### src/rtl/rf_ws_if.sv
// Bundle between the write sequencer and its neighbours: pipeline writeback (A),
// long-latency result queue (B), register-file write port and hazard status.
interface rf_ws_if #(
   parameter int unsigned DEPTH = 4
);
   localparam int unsigned CNT_W = $clog2(DEPTH) + 1;

   logic             a_valid;
   logic [4:0]       a_rd;
   logic [31:0]      a_data;
   logic             a_stall;
   logic             b_valid;
   logic [4:0]       b_rd;
   logic [31:0]      b_data;
   logic             b_ready;
   logic [4:0]       rf_rw;
   logic [31:0]      rf_pw;
   logic             rf_le;
   logic [31:0]      busy_mask;
   logic [CNT_W-1:0] fifo_count;

   modport master (
      input  a_valid, a_rd, a_data, b_valid, b_rd, b_data,
      output a_stall, b_ready, rf_rw, rf_pw, rf_le, busy_mask, fifo_count
   );

   modport slave (
      output a_valid, a_rd, a_data, b_valid, b_rd, b_data,
      input  a_stall, b_ready, rf_rw, rf_pw, rf_le, busy_mask, fifo_count
   );
endinterface

### src/rtl/rf_write_sequencer.sv
// Merges in-order writeback (A, fixed priority) with queued long-latency results (B)
// onto the single register-file write port; exports a busy mask for pending B writes.
module rf_write_sequencer #(
   parameter int unsigned DEPTH        = 4,
   parameter int unsigned STARVE_LIMIT = 8
) (
   input logic     clk,
   input logic     rst,
   rf_ws_if.master bus
);
   localparam int unsigned PTR_W = (DEPTH > 1) ? $clog2(DEPTH) : 1;
   localparam int unsigned CNT_W = $clog2(DEPTH) + 1;
   localparam int unsigned STV_W = 4;

   logic [4:0]       rd_mem_q   [DEPTH];
   logic [31:0]      data_mem_q [DEPTH];
   logic [DEPTH-1:0] vld_q, vld_d;
   logic [PTR_W-1:0] head_q, head_d, tail_q, tail_d;
   logic [CNT_W-1:0] count_q, count_d;
   logic [STV_W-1:0] starve_q, starve_d;
   logic             rf_le_q, rf_le_d;
   logic             b_src_q, b_src_d;
   logic [4:0]       rf_rw_q, rf_rw_d;
   logic [31:0]      rf_pw_q, rf_pw_d;

   logic             a_sel_c, empty_c, pop_c, push_c, ready_c;
   logic [31:0]      busy_c;

   // Arbitration and handshake: A with a real destination always wins
   always_comb begin
      empty_c = (count_q == '0);
      a_sel_c = bus.a_valid && (bus.a_rd != 5'd0);
      pop_c   = !a_sel_c && !empty_c;
      ready_c = !rst && (count_q < CNT_W'(DEPTH));
      push_c  = bus.b_valid && ready_c && (bus.b_rd != 5'd0);
   end

   always_comb begin
      head_d   = head_q;
      tail_d   = tail_q;
      count_d  = count_q;
      vld_d    = vld_q;
      starve_d = starve_q;
      rf_le_d  = 1'b0;
      b_src_d  = 1'b0;
      rf_rw_d  = rf_rw_q;
      rf_pw_d  = rf_pw_q;

      if (a_sel_c) begin
         rf_le_d = 1'b1;
         rf_rw_d = bus.a_rd;
         rf_pw_d = bus.a_data;
      end else if (pop_c) begin
         rf_le_d = 1'b1;
         b_src_d = 1'b1;
         rf_rw_d = rd_mem_q[head_q];
         rf_pw_d = data_mem_q[head_q];
      end

      if (pop_c) begin
         vld_d[head_q] = 1'b0;
         head_d        = head_q + PTR_W'(1);
      end
      if (push_c) begin
         vld_d[tail_q] = 1'b1;
         tail_d        = tail_q + PTR_W'(1);
      end
      if (push_c && !pop_c) begin
         count_d = count_q + CNT_W'(1);
      end else if (pop_c && !push_c) begin
         count_d = count_q - CNT_W'(1);
      end

      // Counts consecutive A wins while B waits; saturates so a_stall holds
      if (empty_c || pop_c) begin
         starve_d = '0;
      end else if (a_sel_c && (starve_q != STV_W'(STARVE_LIMIT))) begin
         starve_d = starve_q + STV_W'(1);
      end
   end

   always_ff @(posedge clk) begin
      if (rst) begin
         head_q   <= '0;
         tail_q   <= '0;
         count_q  <= '0;
         vld_q    <= '0;
         starve_q <= '0;
         rf_le_q  <= 1'b0;
         b_src_q  <= 1'b0;
         rf_rw_q  <= 5'd0;
         rf_pw_q  <= 32'd0;
      end else begin
         head_q   <= head_d;
         tail_q   <= tail_d;
         count_q  <= count_d;
         vld_q    <= vld_d;
         starve_q <= starve_d;
         rf_le_q  <= rf_le_d;
         b_src_q  <= b_src_d;
         rf_rw_q  <= rf_rw_d;
         rf_pw_q  <= rf_pw_d;
      end
   end

   // Payload storage needs no reset; validity is tracked by vld_q
   always_ff @(posedge clk) begin
      if (push_c) begin
         rd_mem_q[tail_q]   <= bus.b_rd;
         data_mem_q[tail_q] <= bus.b_data;
      end
   end

   always_comb begin
      busy_c = 32'd0;
      for (int unsigned i = 0; i < DEPTH; i++) begin
         if (vld_q[i]) begin
            busy_c[rd_mem_q[i]] = 1'b1;
         end
      end
      if (rf_le_q && b_src_q) begin
         busy_c[rf_rw_q] = 1'b1;
      end
      busy_c[0] = 1'b0;
   end

   assign bus.b_ready    = ready_c;
   assign bus.a_stall    = (starve_q == STV_W'(STARVE_LIMIT));
   assign bus.rf_le      = rf_le_q;
   assign bus.rf_rw      = rf_rw_q;
   assign bus.rf_pw      = rf_pw_q;
   assign bus.busy_mask  = busy_c;
   assign bus.fifo_count = count_q;
endmodule

### src/flat_wrapper.sv
// flat-port wrapper written by rule: the top's interface ports become plain ports
module rf_write_sequencer_flat 
#(
   parameter int unsigned DEPTH        = 4,
   parameter int unsigned STARVE_LIMIT = 8
)
  (clk, rst, bus_a_valid, bus_a_rd, bus_a_data, bus_b_valid, bus_b_rd, bus_b_data, bus_a_stall, bus_b_ready, bus_rf_rw, bus_rf_pw, bus_rf_le, bus_busy_mask, bus_fifo_count);
  rf_ws_if #(.DEPTH(DEPTH)) bus_i ();
  input logic clk;
  input logic rst;
  input wire logic [$bits(bus_i.a_valid)-1:0] bus_a_valid;
  input wire logic [$bits(bus_i.a_rd)-1:0] bus_a_rd;
  input wire logic [$bits(bus_i.a_data)-1:0] bus_a_data;
  input wire logic [$bits(bus_i.b_valid)-1:0] bus_b_valid;
  input wire logic [$bits(bus_i.b_rd)-1:0] bus_b_rd;
  input wire logic [$bits(bus_i.b_data)-1:0] bus_b_data;
  output wire logic [$bits(bus_i.a_stall)-1:0] bus_a_stall;
  output wire logic [$bits(bus_i.b_ready)-1:0] bus_b_ready;
  output wire logic [$bits(bus_i.rf_rw)-1:0] bus_rf_rw;
  output wire logic [$bits(bus_i.rf_pw)-1:0] bus_rf_pw;
  output wire logic [$bits(bus_i.rf_le)-1:0] bus_rf_le;
  output wire logic [$bits(bus_i.busy_mask)-1:0] bus_busy_mask;
  output wire logic [$bits(bus_i.fifo_count)-1:0] bus_fifo_count;
  assign bus_i.a_valid = bus_a_valid;
  assign bus_i.a_rd = bus_a_rd;
  assign bus_i.a_data = bus_a_data;
  assign bus_i.b_valid = bus_b_valid;
  assign bus_i.b_rd = bus_b_rd;
  assign bus_i.b_data = bus_b_data;
  assign bus_a_stall = bus_i.a_stall;
  assign bus_b_ready = bus_i.b_ready;
  assign bus_rf_rw = bus_i.rf_rw;
  assign bus_rf_pw = bus_i.rf_pw;
  assign bus_rf_le = bus_i.rf_le;
  assign bus_busy_mask = bus_i.busy_mask;
  assign bus_fifo_count = bus_i.fifo_count;
  rf_write_sequencer #(.DEPTH(DEPTH), .STARVE_LIMIT(STARVE_LIMIT)) u_core (.clk(clk), .rst(rst), .bus(bus_i));
endmodule
### config.mk
export PLATFORM = ihp-sg13g2
export DESIGN_NAME = rf_write_sequencer_flat
export DESIGN_NICKNAME = d
export VERILOG_FILES = /design/src/rtl/rf_ws_if.sv /design/src/rtl/rf_write_sequencer.sv /design/src/flat_wrapper.sv
export SDC_FILE = /design/constraint.sdc
export NUM_CORES = 1
export LEC_CHECK = 0
export ABC_AREA = 1
export BUFFER_PORTS_ARGS = -buffer_cell sg13g2_buf_2
export CAP_MARGIN = 25
export CELL_PAD_IN_SITES_DETAIL_PLACEMENT = 0
export CELL_PAD_IN_SITES_GLOBAL_PLACEMENT = 1
export CORE_ASPECT_RATIO = 1.25
export CORE_MARGIN = 20
export CORE_UTILIZATION = 46
export CTS_BUF_LIST = sg13g2_buf_4 sg13g2_buf_8 sg13g2_buf_16
export DETAILED_ROUTE_END_ITERATION = 10
export HOLD_SLACK_MARGIN = 0.1
export PLACE_DENSITY_LB_ADDON = 0.1
export SETUP_SLACK_MARGIN = 0.2
export SLEW_MARGIN = 0
export SYNTH_ARGS = -nofsm -noshare
export SYNTH_HDL_FRONTEND = slang
export SYNTH_SLANG_ARGS = --single-unit
### constraint.sdc
create_clock -name clk -period 1.3 [get_ports clk]
set_input_delay 0.195 -clock clk [delete_from_list [all_inputs] [get_ports clk]]
set_output_delay 0.195 -clock clk [all_outputs]
set_load 0.01 [all_outputs]
After elaboration in Yosys (flattened, before gate mapping)
Memory sizes are Yosys's and may differ from the RTL's. A register that Yosys moved wholly into a read port is not among the register bits. Index checks and enable logic that the tools add are counted.

Register bits after elaboration: 54. Bits in writable memories: 148. Bits of input ports: 78. Word-level logic and storage cells: 104. Memories: 2.

Memory list: u_core.data_mem_q (words 4, width 32, read ports 1, clocked after memory_dff 1, write ports 1, RTL line rf_write_sequencer.sv:16) `logic [31:0] data_mem_q [DEPTH];`; u_core.rd_mem_q (words 4, width 5, read ports 5, clocked after memory_dff 1, write ports 1, RTL line rf_write_sequencer.sv:15) `logic [4:0] rd_mem_q [DEPTH];`.

Add/subtract/negate cells: 5. Order comparisons: 15. Eq/ne operators: 2. Muxes and demuxes: 35. Bitwise logic cells: 7. Reductions and logical operators: 29.

Operator list (count): 2-to-1 mux 32 bit (7); bitwise OR 32 bit (4); less-than comparator 5 x 6 -> 1 bit (second input constant) (5); demux 1 bit (select 5 bit) (5); >= comparator 5 x 1 -> 1 bit (second input constant) (5); logical AND 1 bit (16); 2-to-1 mux 1 bit (11); 2-to-1 mux 5 bit (2); nonzero test 5 bit (2); 2-to-1 mux 2 bit (4); 2-to-1 mux 4 bit (2); less-than comparator 2 x 3 -> 1 bit (second input constant) (2); 2-to-1 mux 3 bit (2); logical NOT 1 bit (5); adder 2 x 1 -> 2 bit (second input constant) (2); adder 4 x 1 -> 4 bit (second input constant) (1); bitwise AND 4 bit (1); demux 1 bit (select 2 bit) (2); equality test 4 bit (second input constant) (1); >= comparator 2 x 1 -> 1 bit (second input constant) (2); inequality test 4 bit (second input constant) (1); inverter 4 bit (1); bitwise OR 4 bit (1); nonzero test 2 bit (2); 6 further kinds (7).

Depth between registers and ports, before layout
An unclocked memory read counts as a cell.

Depth in word-level cells: 14. Depth in mapped cells: 11.

Worst setup path after synthesis
Ideal clock, no wire load.

Kind: register to register. Start point: reg u_core.count_q[2] (netlist: u_core.bus.fifo_count[2]). End point: mem u_core.data_mem_q[2][10]. Library setup time: 0.127 ns. Arrival: 0.914 ns. Slack: 0.259 ns. Cell stages (with the launch flop): 11. Path buffers: 3. Period minus slack after synthesis: 1.041 ns. Cells stage by stage: dfrbpq_1 -> nor2_2 -> nand2_1 -> inv_1 -> nand2_2 -> inv_2 -> nand3_1 -> buf_2 -> buf_4 -> buf_4 -> o21ai_1.

Word-level cells in the longest chain between the ends: 6.

Ends and longest elaborated chain: start, declared (RTL line rf_write_sequencer.sv:19) `logic [CNT_W-1:0] count_q, count_d;`; start signal, assigned (RTL line rf_write_sequencer.sv:96) `count_q <= count_d;`; less-than comparator 3 bit (RTL line rf_write_sequencer.sv:34) `ready_c = !rst && (count_q < CNT_W'(DEPTH));`; logical AND 1 bit (RTL line rf_write_sequencer.sv:34); via bus_b_ready (RTL line flat_wrapper.sv:18) `output wire logic [$bits(bus_i.b_ready)-1:0] bus_b_ready;`; logical AND 1 bit (2 in series) (RTL line rf_write_sequencer.sv:35) `push_c = bus.b_valid && ready_c && (bus.b_rd != 5'd0);`; 2-to-1 mux 1 bit (RTL line rf_write_sequencer.sv:108) `if (push_c) begin`; 2-to-1 mux 1 bit (implied by the code) (RTL line rf_write_sequencer.sv:110) `data_mem_q[tail_q] <= bus.b_data;`; end, declared (RTL line rf_write_sequencer.sv:16).

The timed path passes the listed nets, and every way through them passes these cells.

Worst setup path after layout
Start point: reg u_core.rf_rw_q[0] (netlist: u_core.bus.rf_rw[0]). End point: out bus_busy_mask[16].

Word-level cells in the longest chain between the ends: 6. Elaborated cells between the ends (all ways): 7.

Ends and longest elaborated chain: start, declared (RTL line rf_write_sequencer.sv:23) `logic [4:0] rf_rw_q, rf_rw_d;`; start signal, assigned (RTL line rf_write_sequencer.sv:101) `rf_rw_q <= rf_rw_d;`; less-than comparator 5 x 6 -> 1 bit (implied by the code) or >= comparator 5 x 1 -> 1 bit (tied branches) (RTL line rf_write_sequencer.sv:122) `busy_c[rf_rw_q] = 1'b1;`; logical AND 1 bit (implied by the code) (RTL line rf_write_sequencer.sv:122); 2-to-1 mux 1 bit (implied by the code) (RTL line rf_write_sequencer.sv:122); demux 1 bit (select 5 bit) * (RTL line rf_write_sequencer.sv:122); bitwise OR 32 bit (no source line) *; 2-to-1 mux 32 bit * (RTL line rf_write_sequencer.sv:121) `if (rf_le_q && b_src_q) begin`; end, declared (RTL line flat_wrapper.sv:22) `output wire logic [$bits(bus_i.busy_mask)-1:0] bus_busy_mask;`.

Mark *: on every way between the ends. The rest lies on a longest branch, timed or not.

==> results.cfg <==
[status]
status = finished with violations
violations = setup timing

[final_layout]
multi_input_area_um2 = 8910
fin_area_um2 = 30600
n_antenna_cell = 0
fin_util = 0.728
layout_common_cells = 242 x o21ai_1, 204 x tiehi, 199 x buf_2, 173 x dfrbpq_1, 167 x nand2_1
nNetsFinal = 2016
layout-drive-gt1-share = 0.340
seq_area_um2 = 10100
final_common_cell = o21ai_1
area_growth_pct = 54.1
fillers = 1840

[synthesis]
postSynthAreaPerCell_um2 = 14.6
synth_area_leaders = dfrbpq_1 50%, o21ai_1 11%, nand2_1 9.4%, nand3_1 3.7%, a21oi_1 3.7%
ys_warn_count = 1
yosys_register_bits = 204
synthCells = 1355
netlist.area_leader.share = 0.504
syn_area_um2 = 19800
seq_area_frac_synth = 0.504
synth_cell_types = 26
yosys.area.top_type = dfrbpq_1

[floorplan]
fp.dieH_um = 272
ios = 153
die_area_um2 = 61500
initial_core_util = 0.472
num_rows = 60
tap_cells = 0
core_area_um2 = 42000
die_w_um = 226

[detailed_routing]
drtPass1Iterations = 5
wirelength_um = 50700
drt_iter0_drc = 668
dr_wl_metal4_um = 2100
via_per_inst = 5.72
vias = 11100
antenna_violating_nets_post_route = 0
route.metal3.wl_um = 21400
wl_per_cell_um = 26.2
wl_metal2_um = 27200
drc = 0

[sta]
period_needed_ns = 1.33
period_share = 1.02
slew-limit-headroom = 0.897
setup_slack_ns = -0.0282
setup_viol = 12
drv_fanout = 0
rsz0062_at_grt = yes
final.setup_skew_ns = 0.00876
hold_viol_final = 0
worstMarginPinSlew_ns = 0.258
slew_viol_final = 0
fmax_mhz = 753

[setup_path]
rrSetupSlack_ns = -0.01
cp_slowest_cell = dfrbpq_2
endpoint_kind = output pin
r2r_start = u_core.bus.fifo_count[2]$_SDFFE_PP0P_
worstSetupPathType = reg2out
worstPathRequired_ns = 1.11
startpoint_type = flop
path_cells = buf_1, nor4_2, buf_8, nand2_2, nand4_1, buf_2
critPathMaxStageDelay_ns = 0.20
reg2regPathDepth = 12
critPathArrivalTime_ns = 1.13
r2r-end = u_core.data_mem_q[3][15]$_DFFE_PP_
path_max_fanout = 7

[power_and_ir_drop]
p_seq_frac = 0.527
power_density_nw_per_um2 = 663
internal-power_w = 0.0157
finalPower_w = 0.0203
ir_drop_v = 0.0261
pwr-share-clk = 0.259
p_switching_w = 0.00454
swShare = 0.224
share_comb_of_total_power = 0.214
p_leak_nw = 1010

[run]
drv_cap = 0

[global_route]
grt_pass1_vias = 11000
grt_pass1_wl_um = 74300
grt.overflow.total = 0
groute.usage.overall = 0.103
grt_max_degree = 9
grt_antenna_before_repair = 0

[placed_design]
hpwlAfterDp_um = 36700
place_area_um2 = 23800
port_buffers = 151
routabilityCongestion = 0.530

[clock_network]
cts_root_buf = buf_8
cts_tree = done
cts_buffers = 31
path_clk_slew_ns = 0.03
numClockSinks = 204
htree_levels = 2
clockBufferDepth = 3
clkLatencyLatePin_ns = 0.31

[min_path]
hp-start = bus_b_data[7]
hold_path.class = in2reg
whs_endpoint = u_core.data_mem_q[2][7]$_DFFE_PP_
min_path_cells = 3
==> what timing repair did <==
action,CTS,global route
endpoints found under the hold margin,0,0
setup endpoints to repair,210,226
setup buffers,70,33
pin swaps,64,91
hold buffers,0,0
gates resized for setup,348,246
==> registers in the layout (all words and copies together), names as in the netlist, named ones only <==
signal / flops
u_core.vld_q: 4
u_core.starve_q: 4
u_core.bus.rf_pw: 32
u_core.data_mem_q: 128
u_core.bus.rf_le: 1
u_core.head_q: 2
u_core.tail_q: 2
u_core.bus.fifo_count: 3
u_core.rd_mem_q: 20
u_core.b_src_q: 1
u_core.bus.rf_rw: 5
==> cell usage after synthesis <==
cell type / number
nand2_1: 258
o21ai_1: 242
dfrbpq_1: 204
inv_1: 128
nand3_1: 82
a21oi_1: 81
nand2b_1: 63
nor3_1: 54
a22oi_1: 50
buf_1: 43
nor2_1: 38
buf_4: 27
buf_2: 26
nand4_1: 14
a21o_1: 12
buf_8: 5
nand2_2: 5
nor3_2: 5
nor2_2: 4
nor4_2: 4
a221oi_1: 3
inv_2: 3
and2_1: 1
inv_4: 1
tiehi: 1
tielo: 1
==> logic make-up after synthesis <==
kind of cell | synth area share
and+or+nand+nor | 0.221
AOI/OAI and AO/OA | 0.185
buffers and inverters | 0.0901
DFF | 0.504
other | 0.000731
==> worst max-delay path: cells and delay by family, from the launching register on <==
kind | cells | cell delay [ns]
buf+inv | 3 | 0.34
simple gates | 3 | 0.30
flops | 1 | 0.20
==> per-stage QoR <==
step           setup TNS, ns  setup slack [ns]  std cells  hold WS, ns
6_report              -0.106           -0.0282       1939        0.129
2_1_floorplan              0             0.259       1558        0.251
4_1_cts               -0.100           -0.0222       1906        0.116
3_5_place_dp           -9.22            -0.260       1802        0.269
3_3_place_gp           -7.00            -0.142       1800        0.270
5_1_grt                -8.19            -0.118       1939        0.124
==> worst max-delay path by stage <==
stage / startpoint / slack (ns) / endpoint / cells after the start
CTS: u_core.bus.rf_le$_SDFF_PP0_ / -0.02 / bus_busy_mask[2] / 6
floorplan: u_core.bus.fifo_count[2]$_SDFFE_PP0P_ / 0.26 / u_core.data_mem_q[2][10]$_DFFE_PP_ / 10
global route: u_core.bus.fifo_count[2]$_SDFFE_PP0P_ / -0.12 / u_core.data_mem_q[3][18]$_DFFE_PP_ / 12
global placement: bus_b_rd[0] / -0.14 / u_core.data_mem_q[2][23]$_DFFE_PP_ / 11
detailed placement: bus_b_rd[0] / -0.26 / u_core.data_mem_q[0][24]$_DFFE_PP_ / 12
finish: u_core.bus.rf_rw[0]$_SDFFE_PP0P_ / -0.03 / bus_busy_mask[16] / 6
==> area by class of cell <==
cell class                      count  share of cell area
Clock buffer                       33              0.0454
Timing Repair Buffer              448               0.257
Inverter                          132              0.0285
Clock inverter                      1            0.000356
Sequential cell                   204               0.329
Multi-Input combinational cell    916               0.291
Tie cell                          205              0.0487
==> power groups by stage <==
stage	clock, W	sequential [W]	combinational, W
finish	0.00526	0.0107	0.00434
global route	0.00550	0.0108	0.00471
CTS	0.00529	0.0106	0.00351
detailed placement	0	0.0106	0.00290
global placement	0	0.0106	0.00285
floorplan	0	0.0105	0.00184
==> per-layer routing <==
metal / GRT usage / vias to the layer above / part of all wire
Metal1: - / 5694 / -
Metal2: 0.259 / 5068 / 0.54
Metal3: 0.161 / 331 / 0.42
Metal4: 0.00216 / 4 / 0.041
Metal5: 0 / - / 0.00028
Power figures use the tool's default switching activity.
